File: src/rtl/reg_write_buffer.sv
// reg_write_buffer: queues register write-back requests in a small FIFO and drains one entry
// per enabled cycle onto the register file write port. Combinational bypass lookups expose
// pending writes (buffered entries plus the output stage) to the read side.
//
// Optional feature: define WB_COALESCE_EN to merge a push into the youngest buffered entry
// that targets the same register instead of allocating a new slot.
//
// Ports:
//   clk, rst             clock, synchronous active-low reset
//   in_valid/in_ready    request handshake; in_reg/in_data carry the write
//   drain_en             register file port available this cycle
//   write_reg/_data/_en  registered register file write port
//   lookup_reg1/2        bypass lookup indices; hit1/2, hit_data1/2 results
//   count, full, empty   FIFO occupancy (output stage excluded)
module reg_write_buffer #(
  parameter int unsigned WORD_LENGTH = 16,
  parameter int unsigned ID_LENGTH   = 4,
  parameter int unsigned DEPTH       = 4
) (
  input  logic                     clk,
  input  logic                     rst,
  input  logic                     in_valid,
  output logic                     in_ready,
  input  logic [ID_LENGTH-1:0]     in_reg,
  input  logic [WORD_LENGTH-1:0]   in_data,
  input  logic                     drain_en,
  output logic [ID_LENGTH-1:0]     write_reg,
  output logic [WORD_LENGTH-1:0]   write_data,
  output logic                     write_reg_en,
  input  logic [ID_LENGTH-1:0]     lookup_reg1,
  input  logic [ID_LENGTH-1:0]     lookup_reg2,
  output logic                     hit1,
  output logic                     hit2,
  output logic [WORD_LENGTH-1:0]   hit_data1,
  output logic [WORD_LENGTH-1:0]   hit_data2,
  output logic [$clog2(DEPTH):0]   count,
  output logic                     full,
  output logic                     empty
);

  localparam int unsigned PtrW = $clog2(DEPTH);
  localparam int unsigned CntW = PtrW + 1;

  typedef enum logic [1:0] {StEmpty, StPartial, StFull} state_e;

  state_e state_q, state_d;

  logic [ID_LENGTH-1:0]   mem_reg_q  [DEPTH];
  logic [WORD_LENGTH-1:0] mem_data_q [DEPTH];
  logic [PtrW-1:0]        head_q, tail_q;
  logic [CntW-1:0]        count_q, count_d;
  logic [ID_LENGTH-1:0]   write_reg_q;
  logic [WORD_LENGTH-1:0] write_data_q;
  logic                   write_reg_en_q;

  logic                   push, pop, alloc, coal_hit;
  logic [PtrW-1:0]        slot_idx   [DEPTH];
  logic                   slot_valid [DEPTH];

  assign in_ready = rst & (state_q != StFull);
  assign push     = in_valid & in_ready;
  assign pop      = (state_q != StEmpty) & drain_en;
  // Register 0 is hardwired, so its writes are accepted but never stored.
  assign alloc    = push & (in_reg != '0) & ~coal_hit;

  // Slot i is the i-th oldest buffered entry.
  always_comb begin
    for (int i = 0; i < DEPTH; i++) begin
      slot_idx[i]   = head_q + PtrW'(i);
      slot_valid[i] = CntW'(i) < count_q;
    end
  end

`ifdef WB_COALESCE_EN
  logic [PtrW-1:0] coal_idx;

  // Scan oldest to youngest so the youngest match wins. The head is excluded while it is
  // popping, since it leaves the buffer at this edge.
  always_comb begin
    coal_hit = 1'b0;
    coal_idx = '0;
    for (int i = 0; i < DEPTH; i++) begin
      if (slot_valid[i] && (mem_reg_q[slot_idx[i]] == in_reg) && !(i == 0 && pop)) begin
        coal_hit = 1'b1;
        coal_idx = slot_idx[i];
      end
    end
  end

  always_ff @(posedge clk) begin
    if (alloc) begin
      mem_reg_q[tail_q]  <= in_reg;
      mem_data_q[tail_q] <= in_data;
    end else if (push && (in_reg != '0) && coal_hit) begin
      mem_data_q[coal_idx] <= in_data;
    end
  end
`else
  assign coal_hit = 1'b0;

  always_ff @(posedge clk) begin
    if (alloc) begin
      mem_reg_q[tail_q]  <= in_reg;
      mem_data_q[tail_q] <= in_data;
    end
  end
`endif

  always_comb begin
    count_d = count_q;
    unique case ({alloc, pop})
      2'b10:   count_d = count_q + CntW'(1);
      2'b01:   count_d = count_q - CntW'(1);
      default: count_d = count_q;
    endcase
  end

  always_ff @(posedge clk) begin
    if (!rst) begin
      head_q         <= '0;
      tail_q         <= '0;
      count_q        <= '0;
      write_reg_en_q <= 1'b0;
      write_reg_q    <= '0;
      write_data_q   <= '0;
    end else begin
      if (alloc) tail_q <= tail_q + PtrW'(1);
      if (pop)   head_q <= head_q + PtrW'(1);
      count_q        <= count_d;
      write_reg_en_q <= pop;
      if (pop) begin
        write_reg_q  <= mem_reg_q[head_q];
        write_data_q <= mem_data_q[head_q];
      end
    end
  end

  // Occupancy FSM: state register.
  always_ff @(posedge clk) begin
    if (!rst) state_q <= StEmpty;
    else      state_q <= state_d;
  end

  // Occupancy FSM: next state.
  always_comb begin
    state_d = state_q;
    unique case (state_q)
      StEmpty: begin
        if (alloc) state_d = StPartial;
      end
      StPartial: begin
        if (alloc && !pop && (count_q == CntW'(DEPTH - 1))) state_d = StFull;
        else if (pop && !alloc && (count_q == CntW'(1)))   state_d = StEmpty;
      end
      StFull: begin
        if (pop && !alloc) state_d = StPartial;
      end
      default: state_d = StEmpty;
    endcase
  end

  // Occupancy FSM: outputs.
  always_comb begin
    full  = (state_q == StFull);
    empty = (state_q == StEmpty);
  end

  assign count        = count_q;
  assign write_reg    = write_reg_q;
  assign write_data   = write_data_q;
  assign write_reg_en = write_reg_en_q;

  // Bypass: output stage has lowest priority, then buffered entries oldest to youngest so the
  // youngest match overrides.
  always_comb begin
    hit1      = 1'b0;
    hit2      = 1'b0;
    hit_data1 = '0;
    hit_data2 = '0;
    if (write_reg_en_q) begin
      if ((lookup_reg1 != '0) && (write_reg_q == lookup_reg1)) begin
        hit1      = 1'b1;
        hit_data1 = write_data_q;
      end
      if ((lookup_reg2 != '0) && (write_reg_q == lookup_reg2)) begin
        hit2      = 1'b1;
        hit_data2 = write_data_q;
      end
    end
    for (int i = 0; i < DEPTH; i++) begin
      if (slot_valid[i] && (lookup_reg1 != '0) && (mem_reg_q[slot_idx[i]] == lookup_reg1)) begin
        hit1      = 1'b1;
        hit_data1 = mem_data_q[slot_idx[i]];
      end
      if (slot_valid[i] && (lookup_reg2 != '0) && (mem_reg_q[slot_idx[i]] == lookup_reg2)) begin
        hit2      = 1'b1;
        hit_data2 = mem_data_q[slot_idx[i]];
      end
    end
  end

endmodule

File: config.mk
export PLATFORM = ihp-sg13g2
export DESIGN_NAME = reg_write_buffer
export DESIGN_NICKNAME = d
export VERILOG_FILES = /design/src/rtl/reg_write_buffer.sv
export SDC_FILE = /design/constraint.sdc
export NUM_CORES = 1
export LEC_CHECK = 0
export ABC_CLOCK_PERIOD_IN_PS = 4000
export BUFFER_PORTS_ARGS = -buffer_cell sg13g2_buf_1
export CORE_ASPECT_RATIO = 1.75
export CORE_MARGIN = 20
export CORE_UTILIZATION = 52
export CTS_BUF_LIST = sg13g2_buf_8
export CTS_CLUSTER_DIAMETER = 150
export DETAILED_ROUTE_END_ITERATION = 6
export GPL_TIMING_DRIVEN = 1
export PLACE_DENSITY = 0.72
export SLEW_MARGIN = 30
export SYNTH_ARGS = -nofsm -noshare
export SYNTH_HDL_FRONTEND = slang
export SYNTH_SLANG_ARGS = --single-unit
File: constraint.sdc
create_clock -name clk -period 4 [get_ports clk]
set_input_delay 1 -clock clk [delete_from_list [all_inputs] [get_ports clk]]
set_output_delay 1 -clock clk [all_outputs]
set_load 0.01 [all_outputs]
Word-level counts from Yosys, hierarchy flattened
Memory sizes are Yosys's and may differ from the RTL's. A register that Yosys moved wholly into a read port is not among the register bits. Cells that the tools add are included.

Flip-flop bits (word level): 30. Memory bits (writable): 80. Input bits: 32. Output and inout bits: 61. Memories kept: 2.

Add/subtract/negate cells: 6. Order comparisons: 4. Eq/ne operators: 20. Multiplexer cells: 36. Bitwise gates (word level): 4. Reductions and logical operators: 31.

Memory list: mem_data_q (depth 4, bits a word 16, rd ports 4, clocked after memory_dff 1, write ports 1, RTL line 49) `logic [WORD_LENGTH-1:0] mem_data_q [DEPTH];`; mem_reg_q (depth 4, bits a word 4, rd ports 4, clocked after memory_dff 1, write ports 1, RTL line 48) `logic [ID_LENGTH-1:0] mem_reg_q [DEPTH];`.

Operators by type and width (count): $mux W16 (12); $eq A4 B4 Y1 (10); $logic_and A1 B1 Y1 (22); $mux W2 (8); $mux W1 (14); $reduce_bool A4 Y1 (3); $lt A1 B3 Y1 const A (2); $lt A2 B3 Y1 const A (2); $pmux W2 S3 (1); $pmux W3 S2 (1); $add A2 B1 Y2 const B (2); $add A2 B2 Y2 const B (2); $and A1 B1 Y1 (4); $eq A2 B1 Y1 const B (2); $eq A2 B2 Y1 const B (2); $ne A2 B1 Y1 const B (2); $reduce_bool A2 Y1 (2); $add A3 B1 Y3 const B (1); $eq A3 B1 Y1 const B (1); $eq A3 B2 Y1 const B (1); $ne A3 B3 Y1 const B (1); $reduce_and A3 Y1 (1); $sub A3 B1 Y3 const B (1); $logic_not A1 Y1 (2); 2 further kinds (2).

Logic depth before layout (Yosys ltp)
Gate-level depths: netlist (run 1).

Depth in word-level cells: 10. Gate-level depth with buffers: 12. Gate-level depth less buffers: 7.

Least setup slack after synthesis (run 1)
No wires, ideal clock.

Path kind: input to output. Start point: in lookup_reg1[2]. End point: out hit_data1[13]. Data arrival time: 2156 ps. Required time: 3000 ps. Slack: 844 ps. Stages on the path: 10. Path buffers: 3. Cell sequence: buf_1 > nor2_1 > nor3_1 > o21ai_1 > a21oi_1 > buf_2 > buf_2 > mux2_1 > a22oi_1 > nand3_1.

Word-level cells in the longest chain between the ends: 8. Elaborated cells between the ends (all ways): 21.

RTL lines: start: declaration (RTL line 30) `input logic [ID_LENGTH-1:0] lookup_reg1,`; $eq A4 B4 Y1 or $reduce_bool A4 Y1 (tied branches) (RTL line 181, 191); $logic_and A1 B1 Y1 (RTL line 181) `if ((lookup_reg1 != '0) && (write_reg_q == lookup_reg1)) begin`; $mux W16 (RTL line 181); $mux W16 (RTL line 180) `if (write_reg_en_q) begin`; $mux W16 (3 in series) (RTL line 191) `if (slot_valid[i] && (lookup_reg1 != '0) && (mem_reg_q[slot_idx[i]] == lookup_reg1)) begin`; $mux W16 (*) (RTL line 191); end: declaration (RTL line 34) `output logic [WORD_LENGTH-1:0] hit_data1,`.

Mark *: on every way between the ends. The rest lies on a longest branch, timed or not.

Final worst setup path (run 1)
Start point: in lookup_reg1[3]. End point: out hit_data1[0].

The elaborated chain is that of the path after synthesis.

==> flow_metrics.tcl, run 1 <==
set metrics [dict create \
    ir_worst_vdd_mv 4.504 \
    start_util_pct 53.53 \
    finalCriticalPeriod_ps 3652 \
    cts_setup_buffers 0 \
    cp_top_family "buffers and inverters" \
    fin_util_pct 60.12 \
    tapCellCount 0 \
    rr_worst_depth 6 \
    worstSetupPathDepth 10 \
    grt_pass1_wl_um 46770 \
    postRouteAntennaNets 0 \
    setup_viol 0 \
    drtIter0Drc 355 \
    worst_path_largest_cell_delay_ps 260 \
    postPlaceCellArea_um2 16430 \
    status "complete, but fails checks" \
    slew_headroom_pct 78.75 \
    cts_resized 0 \
    path_cells "buf_1 -> buf_1 -> xnor2_1 -> nand3_1 -> a21oi_1 -> buf_1 -> mux2_1 -> a22oi_1 -> nand3_1 -> buf_1" \
    cts_tree "built" \
    viasPerCell 6.633 \
    rsz0062_at_grt "no" \
    diodes 0 \
    grt_max_degree 17 \
    grt_overflow_total 0 \
    worstSetupEndpointType "output pin" \
    die_h_um 264.6 \
    fmax_ghz 0.2738 \
    antenna_found_initial 0 \
    fin_crit_sh_pct 91.30 \
    regArea_um2 5487 \
    place.detailed.hpwl_um 24770 \
    holdWs_ps 358.2 \
    wl_per_cell_um 31.40 \
    wl_metal2_um 16580 \
    seq_power_share_pct 61.9 \
    switchingPower_mw 0.6598 \
    dr_wl_metal3_um 12560 \
    p_int_mw 2.401 \
    routed_wl_um 30620 \
    first_pass_iters 4 \
    syn_avg_cell_area_um2 20.19 \
    finalWorstSetupSlack_ps 348.2 \
    crit_buf_inv 4 \
    cp_slowest_cell "buf_1" \
    multiInputGateArea_um2 8794 \
    cp_common_cell "buf_1" \
    power_leakage_nw 781.5 \
    syn_inst 742 \
    die_w_um 168.3 \
    rr_startpoint "state_q[0]$_SDFFE_PN0P_" \
    comb_power_share_pct 19.1 \
    cts_root_buf "buf_8" \
    design.core.area_um2 27990 \
    cp.required_ps 3000 \
    ys_types 34 \
    min_path_type "reg -> reg" \
    pin_count 93 \
    rows 58 \
    crit_path_end "hit_data1[0]" \
    metal4_length_um 1482 \
    cts_buffers 17 \
    rr_endpoint "mem_data_q[2][12]$_DFFE_PP_" \
    clkLatencyLatePin_ps 230 \
    globalRouteTotalUtil_pct 9.315 \
    cts_buffer_depth 2 \
    crit_start "lookup_reg1[3]" \
    ys_seq_area_share_pct 36.62 \
    failed_checks "max-fanout violations" \
    power.density_nw_per_um2 181.9 \
    io_buffers 92 \
    setup_tns_ps 0 \
    max_slew.worst_pin.slew_ps 532.7 \
    clk_pin_slew_ps 30 \
    cp.arrival_ps 2650 \
    drc_errors 0 \
    yosys_warnings 1 \
    rrSetupSlack_ps 2130 \
    crit_path_max_fanout 8 \
    hold_viol 0 \
    fanout_violations 1 \
    power.share.switching_pct 21.55 \
    largest-register "mem_data_q" \
    worstSetupPathType "in -> out" \
    grt_pass1_vias 6390 \
    maxSlewViolCount 0 \
    largest_reg_flops 64 \
    cap_viol_max_count 0 \
    clkPwrFrac_pct 19.0 \
    synth_seq_cells 112 \
    cts_hold_buf 0 \
    vias 6467 \
    clock_skew_ps 4.421 \
    n_fill_cell 1453 \
    num-nets-final 1009 \
    h-tree-depth 4 \
    synth_area_um2 14980 \
    die_area_um2 44530 \
    pre_cts_ws_ps 377.5 \
    cts.sinks 112 \
    layout-drive-gt1-share_pct 2.769 \
    place_congestion 0.5139 \
    critPathLaunchType "input pin" \
    area_delta_synth_final_pct 12.33 \
    fin_area_um2 16830 \
]
## kinds of logic after synthesis
logic type,after synthesis,share of synthesized area [%]
buf+inv,75,4.638
compound gates,89,5.829
simple gates,228,14.42
flops,112,36.62
xor+xnor,38,3.682
mux,199,34.76
other cells,1,0.04844
## how the worst min path moves through the flow
stage | start | to | slack (ps) | depth (start not counted)
after floorplan | state_q[0]$_SDFFE_PN0P_ | state_q[1]$_SDFFE_PN0P_ | 310 | 2
after global placement | mem_data_q[2][5]$_DFFE_PP_ | mem_data_q[2][5]$_DFFE_PP_ | 340 | 1
after detailed placement | state_q[0]$_SDFFE_PN0P_ | state_q[1]$_SDFFE_PN0P_ | 350 | 2
after CTS | state_q[0]$_SDFFE_PN0P_ | state_q[1]$_SDFFE_PN0P_ | 360 | 2
after global routing | mem_data_q[0][0]$_DFFE_PP_ | mem_data_q[0][0]$_DFFE_PP_ | 370 | 1
final | mem_data_q[1][15]$_DFFE_PP_ | mem_data_q[1][15]$_DFFE_PP_ | 360 | 1
## worst register-to-register path, stage delays in order (launching register included)
cell      delay, ps
dfrbpq_1        230
nand2b_1        130
nand4_1         310
buf_1           200
nor3_1          330
buf_1           330
mux2_1          230
## stage by stage
step	total power [mW]	instances
finish	3.062	975
global route	3.179	975
CTS	3.069	975
detailed placement	2.492	958
global placement	2.475	958
floorplan	2.337	853
## cell usage after synthesis (all sizes together)
master	count	area, um^2
a21o	1	12.70
inv	3	16.33
mux4	80	3048
or3	3	38.10
nand2	26	188.7
nand4	5	54.43
tiehi	1	7.258
xor2	3	43.55
buf	72	678.6
or2	3	27.22
xnor2	35	508.0
nor2b	5	45.36
nand2b	17	154.2
dfrbpq	112	5487
nand3b	18	228.6
o21ai	44	399.2
and2	56	508.0
or4	1	14.52
nor4	1	21.77
nand3	45	408.2
a21oi	12	114.3
mux2	119	2159
and3	16	203.2
nor2	18	134.3
a22oi	32	347.2
nor3	14	134.3
## power groups by stage
stage                     sequential (mW)  clock, mW  combinational (mW)
after floorplan                      1.86          0               0.478
after global placement               1.90          0               0.572
after detailed placement             1.91          0               0.578
after CTS                            1.90      0.591               0.581
after global routing                 1.92      0.627               0.629
final                                1.90      0.581               0.585
## area by class of cell
class,instances,share of cell area [%]
multi-input combinational,554,52.25
tie,112,4.830
inverter,3,0.09702
sequential,112,32.60
clock buffer,17,2.382
timing repair buffer,177,7.837
## cell usage in the layout, fill, tap and decap left out, types with 17 or more instances in the layout
cell type  instances
buf_1            172
mux2_1           119
dfrbpq_1         112
tiehi            112
mux4_1            80
and2_1            56
nand3_1           45
o21ai_1           44
xnor2_1           35
a22oi_1           32
nand2_1           26
nand3b_1          18
buf_8             18
nor2_1            17
nand2b_1          17
## layer usage
metal / global-route usage, % / share of wire (%) / up-vias
Metal1: - / - / 3307
Metal5: 0 / 0 / -
Metal4: 0.2570 / 4.8 / 0
Metal2: 25.36 / 54 / 2935
Metal3: 13.17 / 41 / 225
Power figures use the tool's default switching activity.
==> run 2, diff against run 1 <==
--- a/config.mk
+++ b/config.mk
@@ -14,6 +14,7 @@
 export CTS_CLUSTER_DIAMETER = 150
 export DETAILED_ROUTE_END_ITERATION = 6
 export GPL_TIMING_DRIVEN = 1
+export MAX_ROUTING_LAYER = Metal4
 export PLACE_DENSITY = 0.72
 export SLEW_MARGIN = 30
 export SYNTH_ARGS = -nofsm -noshare
==> run 2 against run 1 <==
Effect of this change: flip-flop and latch count unchanged; sequential share of layout area unchanged; via count decreased by 0.48%; critical path depth unchanged; combinational power about the same; global-route usage increased by 3.7 points; first-iteration DRC count increased by 17%; hold slack improved by 1.2 ps; non-clock buffer count unchanged; the flow still finishes with violations (max-fanout violations); critical path type unchanged; worst setup slack improved by 6.9 ps; sequential power about the same; total power about the same.
==> flow_metrics.tcl, run 2 (synthesis results as in run 1) <==
set metrics [dict create \
    status "complete, but fails checks" \
    failed_checks "max-fanout violations" \
    worst_path_largest_cell_delay_ps 260 \
    place_congestion 0.6367 \
    fin_area_um2 16830 \
    setup_viol 0 \
    die_w_um 168.3 \
    cts_tree "built" \
    cts_root_buf "buf_8" \
    cp.required_ps 3000 \
    rr_endpoint "mem_data_q[1][11]$_DFFE_PP_" \
    largest-register "mem_data_q" \
    cts_resized 0 \
    wl_per_cell_um 31.34 \
    critPathLaunchType "input pin" \
    h-tree-depth 4 \
    slew_headroom_pct 77.17 \
    postPlaceCellArea_um2 16430 \
    path_cells "buf_1 -> buf_1 -> xnor2_1 -> nand3_1 -> a21oi_1 -> buf_1 -> mux2_1 -> a22oi_1 -> nand3_1 -> buf_1" \
    cts_buffers 17 \
    grt_overflow_total 0 \
    worstSetupEndpointType "output pin" \
    crit_path_max_fanout 8 \
    place.detailed.hpwl_um 24770 \
    clk_pin_slew_ps 30 \
    wl_metal2_um 16660 \
    power_leakage_nw 781.5 \
    maxSlewViolCount 0 \
    start_util_pct 53.53 \
    cp_slowest_cell "buf_1" \
    fin_crit_sh_pct 91.12 \
    first_pass_iters 4 \
    rrSetupSlack_ps 2090 \
    area_delta_synth_final_pct 12.33 \
    cp.arrival_ps 2640 \
    io_buffers 92 \
    rows 58 \
    cap_viol_max_count 0 \
    clock_skew_ps 2.328 \
    dr_wl_metal3_um 12470 \
    drtIter0Drc 417 \
    routed_wl_um 30560 \
    layout-drive-gt1-share_pct 2.769 \
    drc_errors 0 \
    rsz0062_at_grt "no" \
    hp-start "mem_data_q[1][13]$_DFFE_PP_" \
    viasPerCell 6.601 \
    diodes 0 \
    largest_reg_flops 64 \
    design.core.area_um2 27990 \
    cts_buffer_depth 2 \
    rr_startpoint "state_q[0]$_SDFFE_PN0P_" \
    die_h_um 264.6 \
    mostFrequentLayoutCell "buf_1" \
    p_total_mw 3.060 \
    rr_worst_depth 7 \
    setup_tns_ps 0 \
    cp_common_cell "buf_1" \
    die_area_um2 44530 \
    num-nets-final 1009 \
    cts_hold_buf 0 \
    hold_path_end "mem_data_q[1][13]$_DFFE_PP_" \
    antenna_found_initial 0 \
    fmax_ghz 0.2744 \
    pin_count 93 \
    tapCellCount 0 \
    hold_viol 0 \
    cts.sinks 112 \
    grt_pass1_wl_um 46860 \
    globalRouteTotalUtil_pct 12.99 \
    worstSetupPathType "in -> out" \
    grt_pass1_vias 6426 \
    clkLatencyLatePin_ps 230 \
    grt_max_degree 17 \
    postRouteAntennaNets 0 \
    holdPathStages 1 \
    min_path_type "reg -> reg" \
    max_slew.worst_pin.slew_ps 572.4 \
    ir_worst_vdd_mv 4.477 \
    cts_setup_buffers 0 \
    layout_common_cells "buf_1 (172), mux2_1 (119), dfrbpq_1 (112), tiehi (112), mux4_1 (80)" \
    finalCriticalPeriod_ps 3645 \
    vias 6436 \
    power.density_nw_per_um2 181.8 \
    metal4_length_um 1435 \
    fanout_violations 1 \
]
run 2: critical path, delay by kind of cell:
family	cells	cell delay, ps
buffers and inverters	4	730
AOI/OAI and AO/OA	2	330
and+or+nand+nor	2	250
muxes	1	210
xor gates and xnor gates	1	130
run 2: power by group:
| part | switching, mW | internal [mW] | total (mW) |
|---|---|---|---|
| sequential | 0.145 | 1.75 | 1.90 |
| combinational | 0.245 | 0.339 | 0.584 |
| clock | 0.268 | 0.310 | 0.579 |
run 2: worst max path at each step:
stage                        start             to  slack [ps]  cells past startpoint
floorplan           lookup_reg1[2]  hit_data1[13]         840                     10
global placement    lookup_reg1[3]   hit_data1[5]         410                     10
detailed placement  lookup_reg1[3]   hit_data1[5]         380                     10
CTS                 lookup_reg1[3]   hit_data1[5]         380                     10
global route        lookup_reg1[3]   hit_data1[1]         230                     10
finish              lookup_reg1[3]   hit_data1[0]         360                     10
run 2: through the flow:
stage,setup WS (ps),instances,hold slack (ps),util [%]
after floorplan,844.2,853,315.0,-
after detailed placement,377.5,958,347.2,58.69
after global routing,234.3,975,368.9,60.12
final,355.1,975,359.4,60.12
after CTS,379.6,975,356.0,60.12
after global placement,408.2,958,343.7,58.69
run 2: area by class of cell:
cell class,instances,area [um^2]
Timing Repair Buffer,177,1319
Fill cell,1453,11160
Sequential cell,112,5487
Multi-Input combinational cell,554,8794
Clock buffer,17,401.0
Inverter,3,16.33
Tie cell,112,812.9
run 2: metal layers:
layer   global-route usage [%]  vias up  share of wire (%)
Metal5                       -        -                  0
Metal4                  0.2570        0                4.7
Metal3                   13.10      200                 41
Metal2                   25.60     2922                 55
Metal1                       -     3314                  -
==> run 3, diff against run 2 <==
--- a/config.mk
+++ b/config.mk
@@ -5,7 +5,7 @@
 export SDC_FILE = /design/constraint.sdc
 export NUM_CORES = 1
 export LEC_CHECK = 0
-export ABC_CLOCK_PERIOD_IN_PS = 4000
+export ABC_CLOCK_PERIOD_IN_PS = 3870
 export BUFFER_PORTS_ARGS = -buffer_cell sg13g2_buf_1
 export CORE_ASPECT_RATIO = 1.75
 export CORE_MARGIN = 20
==> constraint.sdc (replaced) <==
create_clock -name clk -period 3.87 [get_ports clk]
set_input_delay 0.9675 -clock clk [delete_from_list [all_inputs] [get_ports clk]]
set_output_delay 0.9675 -clock clk [all_outputs]
set_load 0.01 [all_outputs]
==> run 3 against run 2 <==
Effect of this change: core utilization increased by 0.11 points; the run still ends with max-fanout violations unresolved; cell area increased by 0.18%; clock skew increased by 4.1 ps; sequential share of layout area decreased by 0.060 points; count of clock-buffer cells in the layout unchanged; largest cell class unchanged; combinational power increased by 3%; non-clock buffer count increased by 3; worst setup slack got worse by 7.9 ps; sequential power increased by 4%; die area unchanged; clock power increased by 4.0%; total power increased by 3.5%; highest routed layer unchanged.
==> flow_metrics.tcl, run 3 (synthesis results as in run 1) <==
set metrics [dict create \
    cts_buffer_depth 2 \
    routed_wl_um 30360 \
    largest-register "mem_data_q" \
    worstSetupEndpointType "output pin" \
    critPathLaunchType "input pin" \
    power.density_nw_per_um2 187.9 \
    power.share.switching_pct 21.59 \
    n_fill_cell 1450 \
    io_buffers 92 \
    antenna_found_initial 0 \
    h-tree-depth 4 \
    path_cells "buf_1 -> buf_1 -> nor2_1 -> nor3_1 -> a21oi_1 -> o21ai_1 -> nand4_1 -> buf_1 -> buf_1 -> and3_1 -> o21ai_1 -> buf_1" \
    layout_common_cells "buf_1 (172), mux2_1 (119), dfrbpq_1 (112), tiehi (112), mux4_1 (80)" \
    cts_buffers 17 \
    seq_power_share_pct 62.1 \
    grt_pass1_wl_um 47090 \
    finalWorstSetupSlack_ps 347.1 \
    first_pass_iters 4 \
    cts_tree "built" \
    postRouteAntennaNets 0 \
    cts_resized 0 \
    grt_overflow_total 0 \
    grt_max_degree 17 \
    crit_buf_inv 5 \
    ir_worst_vdd_mv 5.272 \
    cp_common_cell "buf_1" \
    setup_tns_ps 0 \
    finalCriticalPeriod_ps 3523 \
    drtIter0Drc 340 \
    die_h_um 264.6 \
    largest_reg_flops 64 \
    maxSlewViolCount 0 \
    switchingPower_mw 0.6839 \
    wl_per_cell_um 31.04 \
    clkPwrFrac_pct 19.0 \
    pre_cts_ws_ps 360.9 \
    p_int_mw 2.483 \
    max_slew.worst_pin.slew_ps 682.9 \
    cts_root_buf "buf_8" \
    num-nets-final 1012 \
    setup_viol 0 \
    cap_viol_max_count 0 \
    design.core.area_um2 27990 \
    clk_pin_slew_ps 30 \
    place.detailed.hpwl_um 24550 \
    worstSetupPathType "in -> out" \
    area_delta_synth_final_pct 12.53 \
    cp.required_ps 2900 \
    vias 6490 \
    fmax_ghz 0.2839 \
    die_w_um 168.3 \
    comb_power_share_pct 18.9 \
    worst_path_largest_cell_delay_ps 200 \
    fin_crit_sh_pct 91.03 \
    grt_pass1_vias 6589 \
    failed_checks "max-fanout violations" \
    diodes 0 \
    layout-drive-gt1-share_pct 3.067 \
    crit_path_max_fanout 8 \
    rows 58 \
    place_congestion 0.6345 \
    globalRouteTotalUtil_pct 12.99 \
    mostFrequentLayoutCell "buf_1" \
    die_area_um2 44530 \
    fanout_violations 1 \
    tapCellCount 0 \
    cp_top_family "buffers and inverters" \
    status "complete, but fails checks" \
    cts.sinks 112 \
    drc_errors 0 \
    cp.arrival_ps 2560 \
    clock_skew_ps 6.475 \
    clkLatencyLatePin_ps 240 \
    pin_count 93 \
    cts_hold_buf 0 \
    min_path_type "reg -> reg" \
    cts_setup_buffers 0 \
    start_util_pct 53.53 \
    viasPerCell 6.636 \
    cp_slowest_cell "nand4_1" \
    slew_headroom_pct 72.76 \
    power_leakage_nw 783.8 \
    hold_viol 0 \
    rsz0062_at_grt "no" \
]
==> run 3: worst reg2reg max path, stage by stage, from the launching register on <==
cell	delay (ps)
dfrbpq_1	230
nand2b_1	130
nand4_1	290
buf_1	180
nor3_1	420
buf_1	330
mux2_1	230
==> run 3: stage by stage <==
| step | hold WS, ps | power (mW) | area [um^2] | util [%] | cells |
|---|---|---|---|---|---|
| floorplan | 315.0 | 2.415 | 15790 | - | 853 |
| global placement | 341.2 | 2.555 | 16460 | 58.80 | 961 |
| detailed placement | 351.6 | 2.575 | 16460 | 58.80 | 961 |
| CTS | 361.0 | 3.179 | 16860 | 60.23 | 978 |
| global route | 375.5 | 3.297 | 16860 | 60.23 | 978 |
| finish | 359.9 | 3.168 | 16860 | 60.23 | 978 |
==> run 3: power groups by stage <==
stage	clock network (mW)	registers, mW	logic [mW]
after global placement	0	1.97	0.586
after detailed placement	0	1.98	0.593
final	0.602	1.97	0.600
after global routing	0.658	1.99	0.648
after CTS	0.618	1.97	0.596
after floorplan	0	1.92	0.494
==> run 3: layout make-up <==
| class | count | area, um^2 | share of cell area, % |
|---|---|---|---|
| multi-input combinational | 554 | 8794 | 52.16 |
| sequential | 112 | 5487 | 32.54 |
| clock buffer | 17 | 401.0 | 2.378 |
| tie | 112 | 812.9 | 4.821 |
| inverter | 3 | 16.33 | 0.09685 |
| timing repair buffer | 180 | 1350 | 8.006 |
==> run 3: worst paths after layout <==
path,start,to,slack [ps],depth (start not counted)
setup / recovery,lookup_reg2[3],hit_data2[3],350,12
hold / removal,mem_data_q[3][2]$_DFFE_PP_,mem_data_q[3][2]$_DFFE_PP_,360,1
setup reg to reg,state_q[0]$_SDFFE_PN0P_,mem_data_q[0][6]$_DFFE_PP_,1930,6
hold reg to reg,mem_data_q[3][2]$_DFFE_PP_,mem_data_q[3][2]$_DFFE_PP_,360,1
==> run 3: per-layer routing <==
| metal | global-route usage, % | wire length, um | vias up |
|---|---|---|---|
| Metal1 | - | - | 3311 |
| Metal2 | 25.43 | 16760 | 3020 |
| Metal3 | 13.39 | 12430 | 159 |
| Metal4 | 0.03084 | 1166 | 0 |
| Metal5 | - | 0 | - |
